File: src/rtl/cla_slice_sequencer.sv
// cla_slice_sequencer: multi-cycle WIDTH-bit adder built around a 4-bit
// carry-lookahead stage. Operands are accepted on a valid/ready handshake,
// then one 4-bit slice per cycle (LSB first) passes through the lookahead
// logic, with C4 rippling into the next slice's C0 through a register.
// The result (sum, cout, ovf) is returned on a second valid/ready handshake.
//
// Build option: define CLA_SEQ_OVF_EN to compute the signed overflow flag.
// Without it, ovf is tied to 0 and no overflow logic is generated.
module cla_slice_sequencer #(
  parameter int WIDTH = 16
) (
  input  logic             clk,
  input  logic             rst_n,
  input  logic             in_valid,
  output logic             in_ready,
  input  logic [WIDTH-1:0] a,
  input  logic [WIDTH-1:0] b,
  input  logic             cin,
  output logic             out_valid,
  input  logic             out_ready,
  output logic [WIDTH-1:0] sum,
  output logic             cout,
  output logic             ovf
);

  localparam int SLICES = WIDTH / 4;
  localparam int IDX_W  = (SLICES > 1) ? $clog2(SLICES) : 1;

  typedef enum logic [1:0] {IDLE, RUN, DONE} state_t;

  state_t             state_reg;
  logic [WIDTH-1:0]   a_reg;
  logic [WIDTH-1:0]   b_reg;
  logic [WIDTH-1:0]   sum_reg;
  logic               cout_reg;
  logic               carry_reg;
  logic [IDX_W-1:0]   idx_reg;

  // Slice views of the operand registers, selected by idx_reg.
  logic [3:0] a_slice [SLICES];
  logic [3:0] b_slice [SLICES];

  genvar gi;
  generate
    for (gi = 0; gi < SLICES; gi++) begin : g_slice
      assign a_slice[gi] = a_reg[4*gi +: 4];
      assign b_slice[gi] = b_reg[4*gi +: 4];
    end
  endgenerate

  // 4-bit carry-lookahead stage (purely combinational, no pipeline register).
  logic [3:0] cla_a;
  logic [3:0] cla_b;
  logic       cla_c0;
  logic [3:0] cla_g;
  logic [3:0] cla_p;
  logic [4:0] cla_c;
  logic [3:0] cla_f;

  assign cla_a  = a_slice[idx_reg];
  assign cla_b  = b_slice[idx_reg];
  assign cla_c0 = carry_reg;
  assign cla_g  = cla_a & cla_b;
  assign cla_p  = cla_a ^ cla_b;

  // Every carry is a flat sum of generate/propagate terms, not a ripple.
  assign cla_c[0] = cla_c0;
  assign cla_c[1] = cla_g[0] | (cla_p[0] & cla_c0);
  assign cla_c[2] = cla_g[1] | (cla_p[1] & cla_g[0]) | (cla_p[1] & cla_p[0] & cla_c0);
  assign cla_c[3] = cla_g[2] | (cla_p[2] & cla_g[1]) | (cla_p[2] & cla_p[1] & cla_g[0])
                  | (cla_p[2] & cla_p[1] & cla_p[0] & cla_c0);
  assign cla_c[4] = cla_g[3] | (cla_p[3] & cla_g[2]) | (cla_p[3] & cla_p[2] & cla_g[1])
                  | (cla_p[3] & cla_p[2] & cla_p[1] & cla_g[0])
                  | (cla_p[3] & cla_p[2] & cla_p[1] & cla_p[0] & cla_c0);

  generate
    for (gi = 0; gi < 4; gi++) begin : g_sum_bit
      assign cla_f[gi] = cla_p[gi] ^ cla_c[gi];
    end
  endgenerate

`ifdef CLA_SEQ_OVF_EN
  logic ovf_reg;
  // Signed overflow: operands share a sign but the top result bit differs.
  logic ovf_next;
  assign ovf_next = (a_reg[WIDTH-1] == b_reg[WIDTH-1]) && (cla_f[3] != a_reg[WIDTH-1]);
  assign ovf      = ovf_reg;
`else
  assign ovf = 1'b0;
`endif

  // Sequencer FSM: accept operands, walk the slices, hold result until taken.
  always_ff @(posedge clk or negedge rst_n) begin
    if (!rst_n) begin
      state_reg <= IDLE;
      a_reg     <= '0;
      b_reg     <= '0;
      sum_reg   <= '0;
      cout_reg  <= 1'b0;
      carry_reg <= 1'b0;
      idx_reg   <= '0;
`ifdef CLA_SEQ_OVF_EN
      ovf_reg   <= 1'b0;
`endif
    end else begin
      case (state_reg)
        IDLE: begin
          if (in_valid) begin
            a_reg     <= a;
            b_reg     <= b;
            carry_reg <= cin;
            idx_reg   <= '0;
            state_reg <= RUN;
          end
        end
        RUN: begin
          sum_reg[4*idx_reg +: 4] <= cla_f;
          carry_reg               <= cla_c[4];
          if (idx_reg == IDX_W'(SLICES - 1)) begin
            // Last slice: idx stays put so it never wraps.
            cout_reg  <= cla_c[4];
            state_reg <= DONE;
`ifdef CLA_SEQ_OVF_EN
            ovf_reg   <= ovf_next;
`endif
          end else begin
            idx_reg <= idx_reg + 1'b1;
          end
        end
        DONE: begin
          if (out_ready) begin
            state_reg <= IDLE;
          end
        end
        default: state_reg <= IDLE;
      endcase
    end
  end

  assign in_ready  = (state_reg == IDLE);
  assign out_valid = (state_reg == DONE);
  assign sum       = sum_reg;
  assign cout      = cout_reg;

endmodule

File: config.mk
export PLATFORM = asap7
export DESIGN_NAME = cla_slice_sequencer
export DESIGN_NICKNAME = d
export VERILOG_FILES = /design/src/rtl/cla_slice_sequencer.sv
export SDC_FILE = /design/constraint.sdc
export NUM_CORES = 1
export LEC_CHECK = 0
export CAP_MARGIN = 30
export CORE_UTILIZATION = 44
export CORNER = WC
export DETAILED_ROUTE_END_ITERATION = 10
export DONT_BUFFER_PORTS = 1
export GPL_TIMING_DRIVEN = 0
export MAX_ROUTING_LAYER = M5
export PLACE_DENSITY = 0.67
export SYNTH_ARGS = -nofsm -noshare
export SYNTH_HDL_FRONTEND = slang
export SYNTH_SLANG_ARGS = --single-unit
export TNS_END_PERCENT = 5
File: constraint.sdc
# times in ps, capacitances in fF
create_clock -name clk -period 694 [get_ports clk]
set_clock_uncertainty 15 [all_clocks]
set_input_delay 34.7 -clock clk [delete_from_list [all_inputs] [get_ports clk]]
set_output_delay 34.7 -clock clk [all_outputs]
set_load 0.5 [all_outputs]
==> summary.txt, run 1 <==
Clock tree
  • Clock insertion delay at the later pin of the skew report: 91 ps
  • Clock slew at reported path FFs: 79 ps
  • Clock tree sinks: 54
  • TritonCTS Buffers: 5
  • CTS root buf: BUFx2
  • Clk buf depth: 2
  • CTS HTree Levels: 2
  • CTS tree: done

Cells and area
  • Ant diodes: 0
  • Register area: 20.5 um^2
  • Commonest non-fill, non-tap cell in the layout: BUFx2
  • Final core utilization: 60.7%
  • Filler cells: 493
  • Most frequent cells in the layout: 151 x BUFx2, 54 x DFFASRHQNx1, 54 x TIEHIx1
  • Fraction of layout cells with a size suffix above 1: 48.1%
  • Synthesis-to-finish area growth: 35.4%
  • Area of the multi-input gates: 18.5 um^2
  • Layout net count: 518

Hold path
  • HP Class: in -> async

Logic synthesis
  • Ys flop type: DFFASRHQNx1
  • Most area-hungry cell type in the Yosys netlist: DFFASRHQNx1
  • Xor/xnor share of the synthesized area: 1.16%
  • Top area cells in the synthesized netlist: DFFASRHQNx1 48%, AO21x1 8.2%, NOR2x1 5.5%, AND2x2 4.9%, NAND2x1 4.9%
  • Post-synthesis simple-gate area fraction: 18.4%
  • Cell area after synthesis: 42.9 um^2
  • Asr flop ratio synth: 100%
  • Post-synthesis adder-cell area fraction: 0.953%
  • Syn Inst Count: 284
  • Largest family of logic cells by synthesized area: compound AO/OA/AOI/OAI gates
  • Compound-cell area share of the yosys netlist: 22.7%
  • Mean cell area of the mapped netlist: 0.151 um^2
  • Post-synth top area share: 47.8%
  • Fraction of the yosys area taken by sequential cells: 47.8%
  • Post-synth cell types: 32
  • Register bit total from synthesis: 54
  • Synth Warn #: 1

Route
  • WL per Instance: 1.64 um
  • Number of DRC markers in iteration 0: 56
  • Top Layer Used: M5
  • WL M2: 336 um
  • M4 wire length: 73 um
  • Post-route ant nets: 0
  • DR vias: 3184
  • Residual DRC: 0
  • Final WL: 905 um
  • Vias/cell: 5.77
  • M3 wire length: 467 um
  • DRT Pass-1 Iters: 3

STA
  • Fin. Hold Viols: 0
  • RSZ-0062 raised after global routing: no
  • Highest clock rate: 1.50 GHz
  • Max-Slew Margin vs Limit: 45.4%
  • Crit share post-route: 96.3%
  • Slew Viols, Final: 0
  • Worst-margin pin slew: 175 ps
  • Minimum clock period: 669 ps
  • Finish-stage setup viols: 0
  • Hold_ws: 6.17 ps

Critical path
  • Req. time, crit path: 741 ps
  • R2r endpoint: sum[11]
  • Worst reg-to-reg path cell count: 13
  • Crit Path Max Fanout: 10
  • Worst path bufs/invs: 5
  • Crit path capture type: flip-flop
  • CP arrival: 716 ps
  • Element type at the critical path start: flip-flop
  • CP Cell Sequence: BUFx12f -> BUFx12f -> BUFx2 -> NAND2x1 -> OA211x2 -> INVx1 -> OA21x2 -> FAx1 -> INVx2 -> AOI21x1 -> OR4x1 -> AOI21x1 -> OA31x2
  • Worst path max stage delay: 114 ps
  • Setup CP Type: reg -> reg
  • Crit path max-delay family: compound AO/OA/AOI/OAI gates
  • Critical-path top delay cell: DFFASRHQNx1
  • R2r setup slk: 25 ps
  • Reg2reg start: idx_reg[0]

Global route
  • Global route overflow: 0
  • Vias in the first global route: 3096
  • GRT Overall Usage: 10.5%
  • First-pass GRT wire length: 1.42 mm
  • Largest net degree at the start of global routing: 55

Floorplan
  • Core area: 95.5 um^2
  • Top Ports: 57
  • Cell row count: 36
  • Die H: 11.9 um
  • Die Wd: 11.9 um
  • Initial Util: 44.9%
  • Die area: 141 um^2

Place
  • Routability cong.: 0.585
  • Input/output buffers: 0
  • HPWL after DPL: 579 um

Run status
  • Run status: complete, no violations

Pwr
  • Cell Pwr Density: 9010 mW/mm^2
  • Peak supply drop: 0.00356 V
  • Leak pwr: 536 nW

Job
  • Max-cap check violation count: 0
through the flow:
stage	TNS, ps	instance area (um^2)	cells	setup slack (ps)	total power [mW]
2_1_floorplan	0	45.2	337	73.4	0.405
6_report	0	58.0	552	25.5	0.523
5_1_grt	0	58.0	552	9.40	0.544
3_3_place_gp	0	47.3	409	2.77	0.435
4_1_cts	0	55.7	520	25.9	0.519
3_5_place_dp	-0.760	47.3	409	-0.760	0.439
kinds of logic (layout without fill, tap and decap cells):
group	Yosys count	count (layout)
xor+xnor	3	3
flops	54	54
buf+inv	53	196
other cells	2	55
compound gates	82	82
simple gates	88	88
fa+ha+maj	2	2
repair_timing:
action | 4_1_cts | 5_1_grt
hold buffers | 101 | 32
setup endpoints to repair | 1 | 0
hold endpoints to repair | 88 | 17
setup buffers | 2 | 0
cells in the mapped netlist, types with 3 or more instances:
cell type / instances
OR3x1: 3
NAND2x1: 24
AO21x1: 40
AOI21x1: 3
BUFx2: 15
AO211x2: 8
DFFASRHQNx1: 54
BUFx12f: 4
OR2x2: 3
OA211x2: 6
NOR2x1: 27
AND2x2: 24
INVx1: 30
OA31x2: 4
OA21x2: 14
layout make-up:
class / count / share of cell area (%)
timing repair buffer: 135 / 17.4
clock inverter: 2 / 0.251
inverter: 33 / 2.71
buffer: 20 / 3.84
tap: 72 / 3.62
sequential: 54 / 35.3
tie: 55 / 4.15
multi-input combinational: 175 / 31.9
clock buffer: 6 / 0.930
worst max-delay path by stage:
stage | startpoint | end | depth (start not counted)
5_1_grt | idx_reg[0] | sum[11] | 13
2_1_floorplan | idx_reg[0] | sum[1] | 11
4_1_cts | idx_reg[0] | sum[11] | 13
3_5_place_dp | idx_reg[0] | sum[1] | 11
6_report | idx_reg[0] | sum[11] | 13
3_3_place_gp | idx_reg[0] | sum[1] | 11
report_power, final:
group / switching (mW) / internal, mW / leakage [nW]
Clock: 0.0225 / 0.0107 / 10.1
Sequential: 0.0259 / 0.127 / 130
Combinational: 0.156 / 0.180 / 395
Total: 0.204 / 0.318 / 536
per-layer routing:
metal	track usage, %	up-vias
M6	-	0
M3	17.1	167
M2	17.2	1744
M4	2.70	29
M7	-	-
M1	-	1244
M5	2.14	0
worst register-to-register path: stages, from the launching register on:
cell and delay [ps]:
DFFASRHQNx1 114, BUFx12f 40, BUFx12f 30, BUFx2 51
NAND2x1 19, OA211x2 54, INVx1 15, OA21x2 37
FAx1 33, INVx2 33, AOI21x1 20, OR4x1 76
AOI21x1 46, OA31x2 59
No activity file was read; power rests on OpenSTA's default activity.
==> run 2, diff against run 1 <==
Settings changed: CORE_UTILIZATION 44 to 63, MAX_ROUTING_LAYER M5 to not set, PLACE_DENSITY 0.67 to 0.87, REMOVE_ABC_BUFFERS set to 1.
==> run 2 against run 1 <==
Against the previous run:
- the run now ends with hold timing unresolved
- die area fell by 25%
- count of clock-buffer cells in the layout unchanged
- power decreased by 0.38%
- core utilization is 24 points higher
- flip-flop and latch count is the same
- fmax is 2.3% higher
==> summary.txt, run 2 (synthesis gave the netlist of run 1 again) <==
Floorplan
  • Core area: 66.5 um^2 (-30%)
  • Cell row count: 30 (-17%)
  • Die area: 105 um^2 (-25%)
  • Initial Util: 64.5% (+20 points)
  • Die Wd: 10.2 um (-14%)
  • Die H: 10.2 um (-14%)
  • Top Ports: 57 (unchanged)

Cells and area
  • Post-Layout Cell Count: 524 (-5.1%)
  • Filler cells: 261 (-47%)
  • Fraction of layout cells with a size suffix above 1: 46.3% (-1.8 points)
  • Ant diodes: 0 (unchanged)
  • Layout net count: 502 (-3.1%)
  • Commonest non-fill, non-tap cell in the layout: BUFx2
  • Most frequent cells in the layout: 132 x BUFx2, 54 x DFFASRHQNx1, 54 x TIEHIx1
  • Synthesis-to-finish area growth: 31.4%
  • Final instance area: 56.3 um^2 (-3.0%)

Critical path
  • CP most frequent cell: AOI21x1
  • CP Cell Sequence: OA211x2 -> INVx1 -> OA21x2 -> FAx1 -> INVx2 -> AOI21x1 -> OR4x1 -> AOI21x1 -> OA31x2
  • Crit path capture type: flip-flop
  • CP arrival: 703 ps (-13 ps)
  • R2r setup slk: 41 ps (+15 ps)
  • Element type at the critical path start: flip-flop
  • Worst reg-to-reg path cell count: 9 (-4)
  • Worst path max stage delay: 184 ps (+70 ps)
  • Setup CP Type: reg -> reg
  • Reg2reg start: idx_reg[1]
  • Req. time, crit path: 744 ps (+3 ps)
  • Critical-path top delay cell: DFFASRHQNx1
  • R2r endpoint: sum[7]
  • Crit Path Max Fanout: 16 (+6)

Clock tree
  • TritonCTS Buffers: 5 (unchanged)
  • Clk buf depth: 2 (unchanged)
  • CTS root buf: BUFx2
  • Clock tree sinks: 54 (unchanged)
  • CTS HTree Levels: 2 (unchanged)
  • CTS tree: done
  • Clock slew at reported path FFs: 73 ps (-7 ps)
  • Clock insertion delay at the later pin of the skew report: 89 ps (-2 ps)

Route
  • Number of DRC markers in iteration 0: 84 (+50%)
  • DR vias: 3260 (+2.4%)
  • WL per Instance: 1.81 um (+10%)
  • Final WL: 949 um (+4.9%)
  • Vias/cell: 6.22 (+7.9%)
  • Post-route ant nets: 0 (unchanged)
  • Residual DRC: 0 (unchanged)
  • DRT Pass-1 Iters: 4 (+1)

Global route
  • Vias in the first global route: 3089 (-0.23%)
  • Global route overflow: 0 (unchanged)
  • Largest net degree at the start of global routing: 55 (unchanged)
  • First-pass GRT wire length: 1.41 mm (-0.70%)
  • GRT Overall Usage: 10.8% (+0.31 points)

STA
  • Minimum clock period: 653 ps (-15.2 ps)
  • Finish-stage setup viols: 0 (unchanged)
  • Slew Viols, Final: 0 (unchanged)
  • Max-Slew Margin vs Limit: 36.1% (-9.4 points)
  • Final worst slack: 40.6 ps (+15.2 ps)
  • Worst-margin pin slew: 205 ps (+30.1 ps)
  • Crit share post-route: 94.1% (-2.2 points)
  • Fin. Hold Viols: 2 (+2)
  • Hold_ws: -3.77 ps (-9.94 ps)
  • Highest clock rate: 1.53 GHz (+2.3%)
  • RSZ-0062 raised after global routing: no

Place
  • Routability cong.: 0.542 (-7.4%)
  • Placed Cells: 386 (-5.6%)
  • HPWL after DPL: 529 um (-8.6%)
  • Input/output buffers: 0 (unchanged)
  • Placed inst area: 46.0 um^2 (-2.7%)
  • Setup WS pre-CTS: 32.1 ps (+32.9 ps)

Run status
  • Violated checks: hold timing
  • Run status: complete, but fails checks

Pwr
  • Power, Total: 0.521 mW (-0.38%)
  • Peak supply drop: 0.00330 V (-7.3%)
  • Leak pwr: 518 nW (-3.3%)
  • Cell Pwr Density: 9250 mW/mm^2 (+2.7%)

Job
  • Max-cap check violation count: 0 (unchanged)

Hold path
  • HP Class: in -> async
run 2: cell types whose count changed in the layout (fill, tap and decap cells not counted):
cell     previous run  this run
BUFx2             151       132
BUFx6f              0         9
BUFx12f             4         0
BUFx3               3         2
BUFx8               3         2
INVx3               2         1
INVx4               0         1
run 2: through the flow:
step	utilization, %	setup TNS, ps	hold WS [ps]
after floorplan	-	0	-8.55
after global placement	67.2	-562	-6.74
after detailed placement	69.2	0	-6.94
after CTS	81.5	0	-27.2
after global routing	84.7	0	-0.459
final	84.7	0	-3.77
run 2: metal layers:
layer / wire length, um / GRT usage, % / up-vias
M1: - / - / 1211
M2: 283 / 22.4 / 1759
M3: 532 / 24.2 / 254
M4: 107 / 3.41 / 36
M5: 25 / 2.25 / 0
M6: 0 / 0 / 0
M7: 0 / 0 / -
run 2: layout make-up:
cell class	instances	area [um^2]	share of cell area [%]
clock buffers	6	0.437	0.777
flip-flops and latches	54	20.5	36.4
repair buffers	139	11.0	19.6
clock inverters	2	0.160	0.285
inverters	33	1.57	2.80
well taps	60	1.75	3.11
multi-input cells	175	18.5	32.8
tie cells	55	2.41	4.27
run 2: where the power goes:
part	switching [mW]	leakage (nW)	internal (mW)
combinational	0.154	379	0.176
clock	0.0228	8.13	0.00812
sequential	0.0319	130	0.127
run 2: worst max-delay path by stage:
stage,endpoint,startpoint,cells after the start
global route,sum[7],idx_reg[1],9
global placement,idx_reg[1],state_reg[1],3
CTS,sum[1],idx_reg[0],10
floorplan,idx_reg[1],state_reg[1],3
detailed placement,sum[1],idx_reg[0],10
finish,sum[7],idx_reg[1],9
run 2: worst max-delay path: cells and delay by family (launching register included):
| kind | cells | cell delay, ps |
|---|---|---|
| DFF | 1 | 184 |
| and+or+nand+nor | 1 | 78 |
| buffers and inverters | 2 | 48 |
| adders and majority gates | 1 | 34 |
| AOI/OAI and AO/OA | 5 | 268 |
run 2: timing repair:
| item | 4_1_cts | 5_1_grt |
|---|---|---|
| setup buffers | 0 | 3 |
| endpoints found under the hold margin | 88 | 16 |
| endpoints found under the setup margin | 0 | 1 |
| hold buffers | 101 | 26 |
==> run 3, diff against run 2 <==
Settings changed: CORE_UTILIZATION 63 to 48, CTS_BUF_LIST set to BUFx4_ASAP7_75t_R BUFx8_ASAP7_75t_R BUFx16f_ASAP7_75t_R, PLACE_DENSITY 0.87 to 0.71.
==> run 3 against run 2 <==
Against the previous run:
- the run now ends clean
- core utilization fell by 21 points
- worst setup slack improved by 2.4 ps
- sequential power about the same
- largest power group unchanged
==> summary.txt, run 3 (synthesis gave the netlist of run 1 again) <==
Run status
  • Run status: complete, no violations

Floorplan
  • Die Wd: 11.4 um (+12%)
  • Core area: 86.3 um^2 (+30%)
  • Die area: 131 um^2 (+25%)
  • Top Ports: 57 (unchanged)
  • Initial Util: 49.7% (-15 points)
  • Cell row count: 34 (+13%)
  • Die H: 11.4 um (+12%)

Cells and area
  • Ant diodes: 0 (unchanged)
  • Most frequent cells in the layout: 100 x BUFx2, 54 x DFFASRHQNx1, 54 x TIEHIx1
  • Area of the multi-input gates: 18.5 um^2 (unchanged)
  • Fraction of layout cells with a size suffix above 1: 43.2% (-3.2 points)
  • Synthesis-to-finish area growth: 28.7%
  • Final instance area: 55.1 um^2 (-2.1%)
  • Post-Layout Cell Count: 506 (-3.4%)
  • Filler cells: 446 (+71%)
  • Register area: 20.5 um^2 (unchanged)
  • Commonest non-fill, non-tap cell in the layout: BUFx2
  • Layout net count: 476 (-5.2%)

STA
  • Minimum clock period: 651 ps (-2.40 ps)
  • Worst-margin pin slew: 210 ps (+5.22 ps)
  • Finish-stage setup viols: 0 (unchanged)
  • Fin. Hold Viols: 0 (-2)
  • Slew Viols, Final: 0 (unchanged)
  • Highest clock rate: 1.54 GHz (+0.37%)
  • Crit share post-route: 93.8% (-0.35 points)
  • RSZ-0062 raised after global routing: no
  • Max-Slew Margin vs Limit: 34.4% (-1.6 points)

Global route
  • M2 Track Usage GR: 16.3% (-6.0 points)
  • GRT Overall Usage: 7.69% (-3.1 points)
  • M3 track demand over resource: 16.1% (-8.1 points)
  • Most Crowded Layer GR: M2
  • Global route overflow: 0 (unchanged)
  • Vias in the first global route: 2977 (-3.6%)
  • First-pass GRT wire length: 1.35 mm (-4.7%)
  • GRT M4 Usage: 3.16% (-0.25 points)
  • Largest net degree at the start of global routing: 55 (unchanged)

Critical path
  • Crit path max-delay family: compound AO/OA/AOI/OAI gates
  • R2r endpoint: sum[15]
  • R2r setup slk: 43 ps (+2 ps)
  • Setup CP Type: reg -> reg
  • Reg2reg start: idx_reg[0]
  • Crit Path Max Fanout: 7 (-9)
  • CP arrival: 694 ps (-9 ps)
  • Element type at the critical path start: flip-flop
  • Worst reg-to-reg path cell count: 13 (+4)
  • Req. time, crit path: 737 ps (-7 ps)
  • CP startpoint: idx_reg[0]
  • Worst path bufs/invs: 5 (+3)
  • Crit path capture type: flip-flop
  • CP most frequent cell: BUFx6f
  • CP Cell Sequence: BUFx6f -> BUFx6f -> BUFx6f -> NAND2x1 -> OA211x2 -> INVx1 -> OA21x2 -> FAx1 -> INVx2 -> AOI21x1 -> OR4x1 -> AOI21x1 -> OA31x2
  • Critical-path top delay cell: DFFASRHQNx1
  • Worst path max stage delay: 117 ps (-67 ps)

Clock tree
  • CTS root buf: BUFx4
  • Clock tree sinks: 54 (unchanged)
  • Clock slew at reported path FFs: 44 ps (-29 ps)
  • Clock insertion delay at the later pin of the skew report: 84 ps (-5 ps)
  • Clk buf depth: 2 (unchanged)
  • CTS tree: done
  • TritonCTS Buffers: 5 (unchanged)
  • CTS HTree Levels: 2 (unchanged)

Route
  • Residual DRC: 0 (unchanged)
  • DR vias: 3035 (-6.9%)
  • Post-route ant nets: 0 (unchanged)
  • WL M2: 297 um (+4.9%)
  • Final WL: 800 um (-16%)
  • WL per Instance: 1.58 um (-13%)
  • DRT Pass-1 Iters: 3 (-1)
  • M3 wire length: 399 um (-25%)
  • Vias/cell: 6.00 (-3.6%)
  • M4 wire length: 78 um (-27%)
  • Number of DRC markers in iteration 0: 52 (-38%)

Job
  • Max-cap check violation count: 0 (unchanged)

Place
  • Placed Cells: 395 (+2.3%)
  • HPWL after DPL: 518 um (-2.1%)
  • Input/output buffers: 0 (unchanged)
  • Placed inst area: 46.4 um^2 (+0.82%)
  • Routability cong.: 0.524 (-3.4%)

Hold path
  • Hold Startpoint: a[4]
  • Hold Path Depth: 4
  • HP Class: in -> reg
  • Hold Path End: a_reg[4]

Pwr
  • Cell Pwr Density: 9280 mW/mm^2 (+0.32%)
  • Leak pwr: 505 nW (-2.4%)
  • Peak supply drop: 0.00349 V (+5.7%)
==> run 3: repair_timing <==
action,in CTS,in global routing
endpoints found under the hold margin,88,0
endpoints found under the setup margin,5,4
hold buffers,100,0
pin swaps,3,0
setup buffers,1,2
==> run 3: worst max path at each step <==
stage	end	slack (ps)	depth (start not counted)
floorplan	idx_reg[1]	30	3
global placement	idx_reg[1]	-80	3
detailed placement	sum[1]	-32	12
CTS	sum[15]	-0.3	13
global route	sum[15]	26	13
finish	sum[15]	43	13
==> run 3: where the power goes <==
group	internal, mW	switching, mW
logic	0.166	0.145
registers	0.127	0.0296
clock network	0.0216	0.0219
total	0.314	0.197
==> run 3: area by class of cell <==
class / count / area share (%)
multi-input cells: 175 / 33.5
inverters: 33 / 2.86
tie cells: 55 / 4.36
clock buffers: 8 / 1.88
well taps: 68 / 3.60
repair buffers: 113 / 16.7
flip-flops and latches: 54 / 37.1
==> run 3: worst reg2reg max path, stage delays in order, from the launching register on <==
cell and delay, ps:
DFFASRHQNx1 117, BUFx6f 49, BUFx6f 35, BUFx6f 30, NAND2x1 14, OA211x2 53, INVx1 16, OA21x2 37
FAx1 35, INVx2 32, AOI21x1 19, OR4x1 75, AOI21x1 47, OA31x2 55
==> run 3: routing by layer <==
metal  part of all wire, %  up-vias
M7                       0        -
M6                       0        0
M5                     3.3        0
M4                     9.8       25
M3                      50      163
M2                      37     1688
M1                       -     1159
==> run 3: metrics by stage <==
stage	hold WS, ps	util (%)	power (mW)	setup WS (ps)	setup TNS (ps)
CTS	8.94	63.8	0.510	-0.253	-0.253
finish	10.0	63.9	0.511	43.0	0
global route	7.33	63.9	0.531	25.9	0
floorplan	-8.55	-	0.389	29.5	0
global placement	-7.21	52.1	0.419	-80.2	-716
detailed placement	-7.03	53.8	0.428	-32.1	-39.8
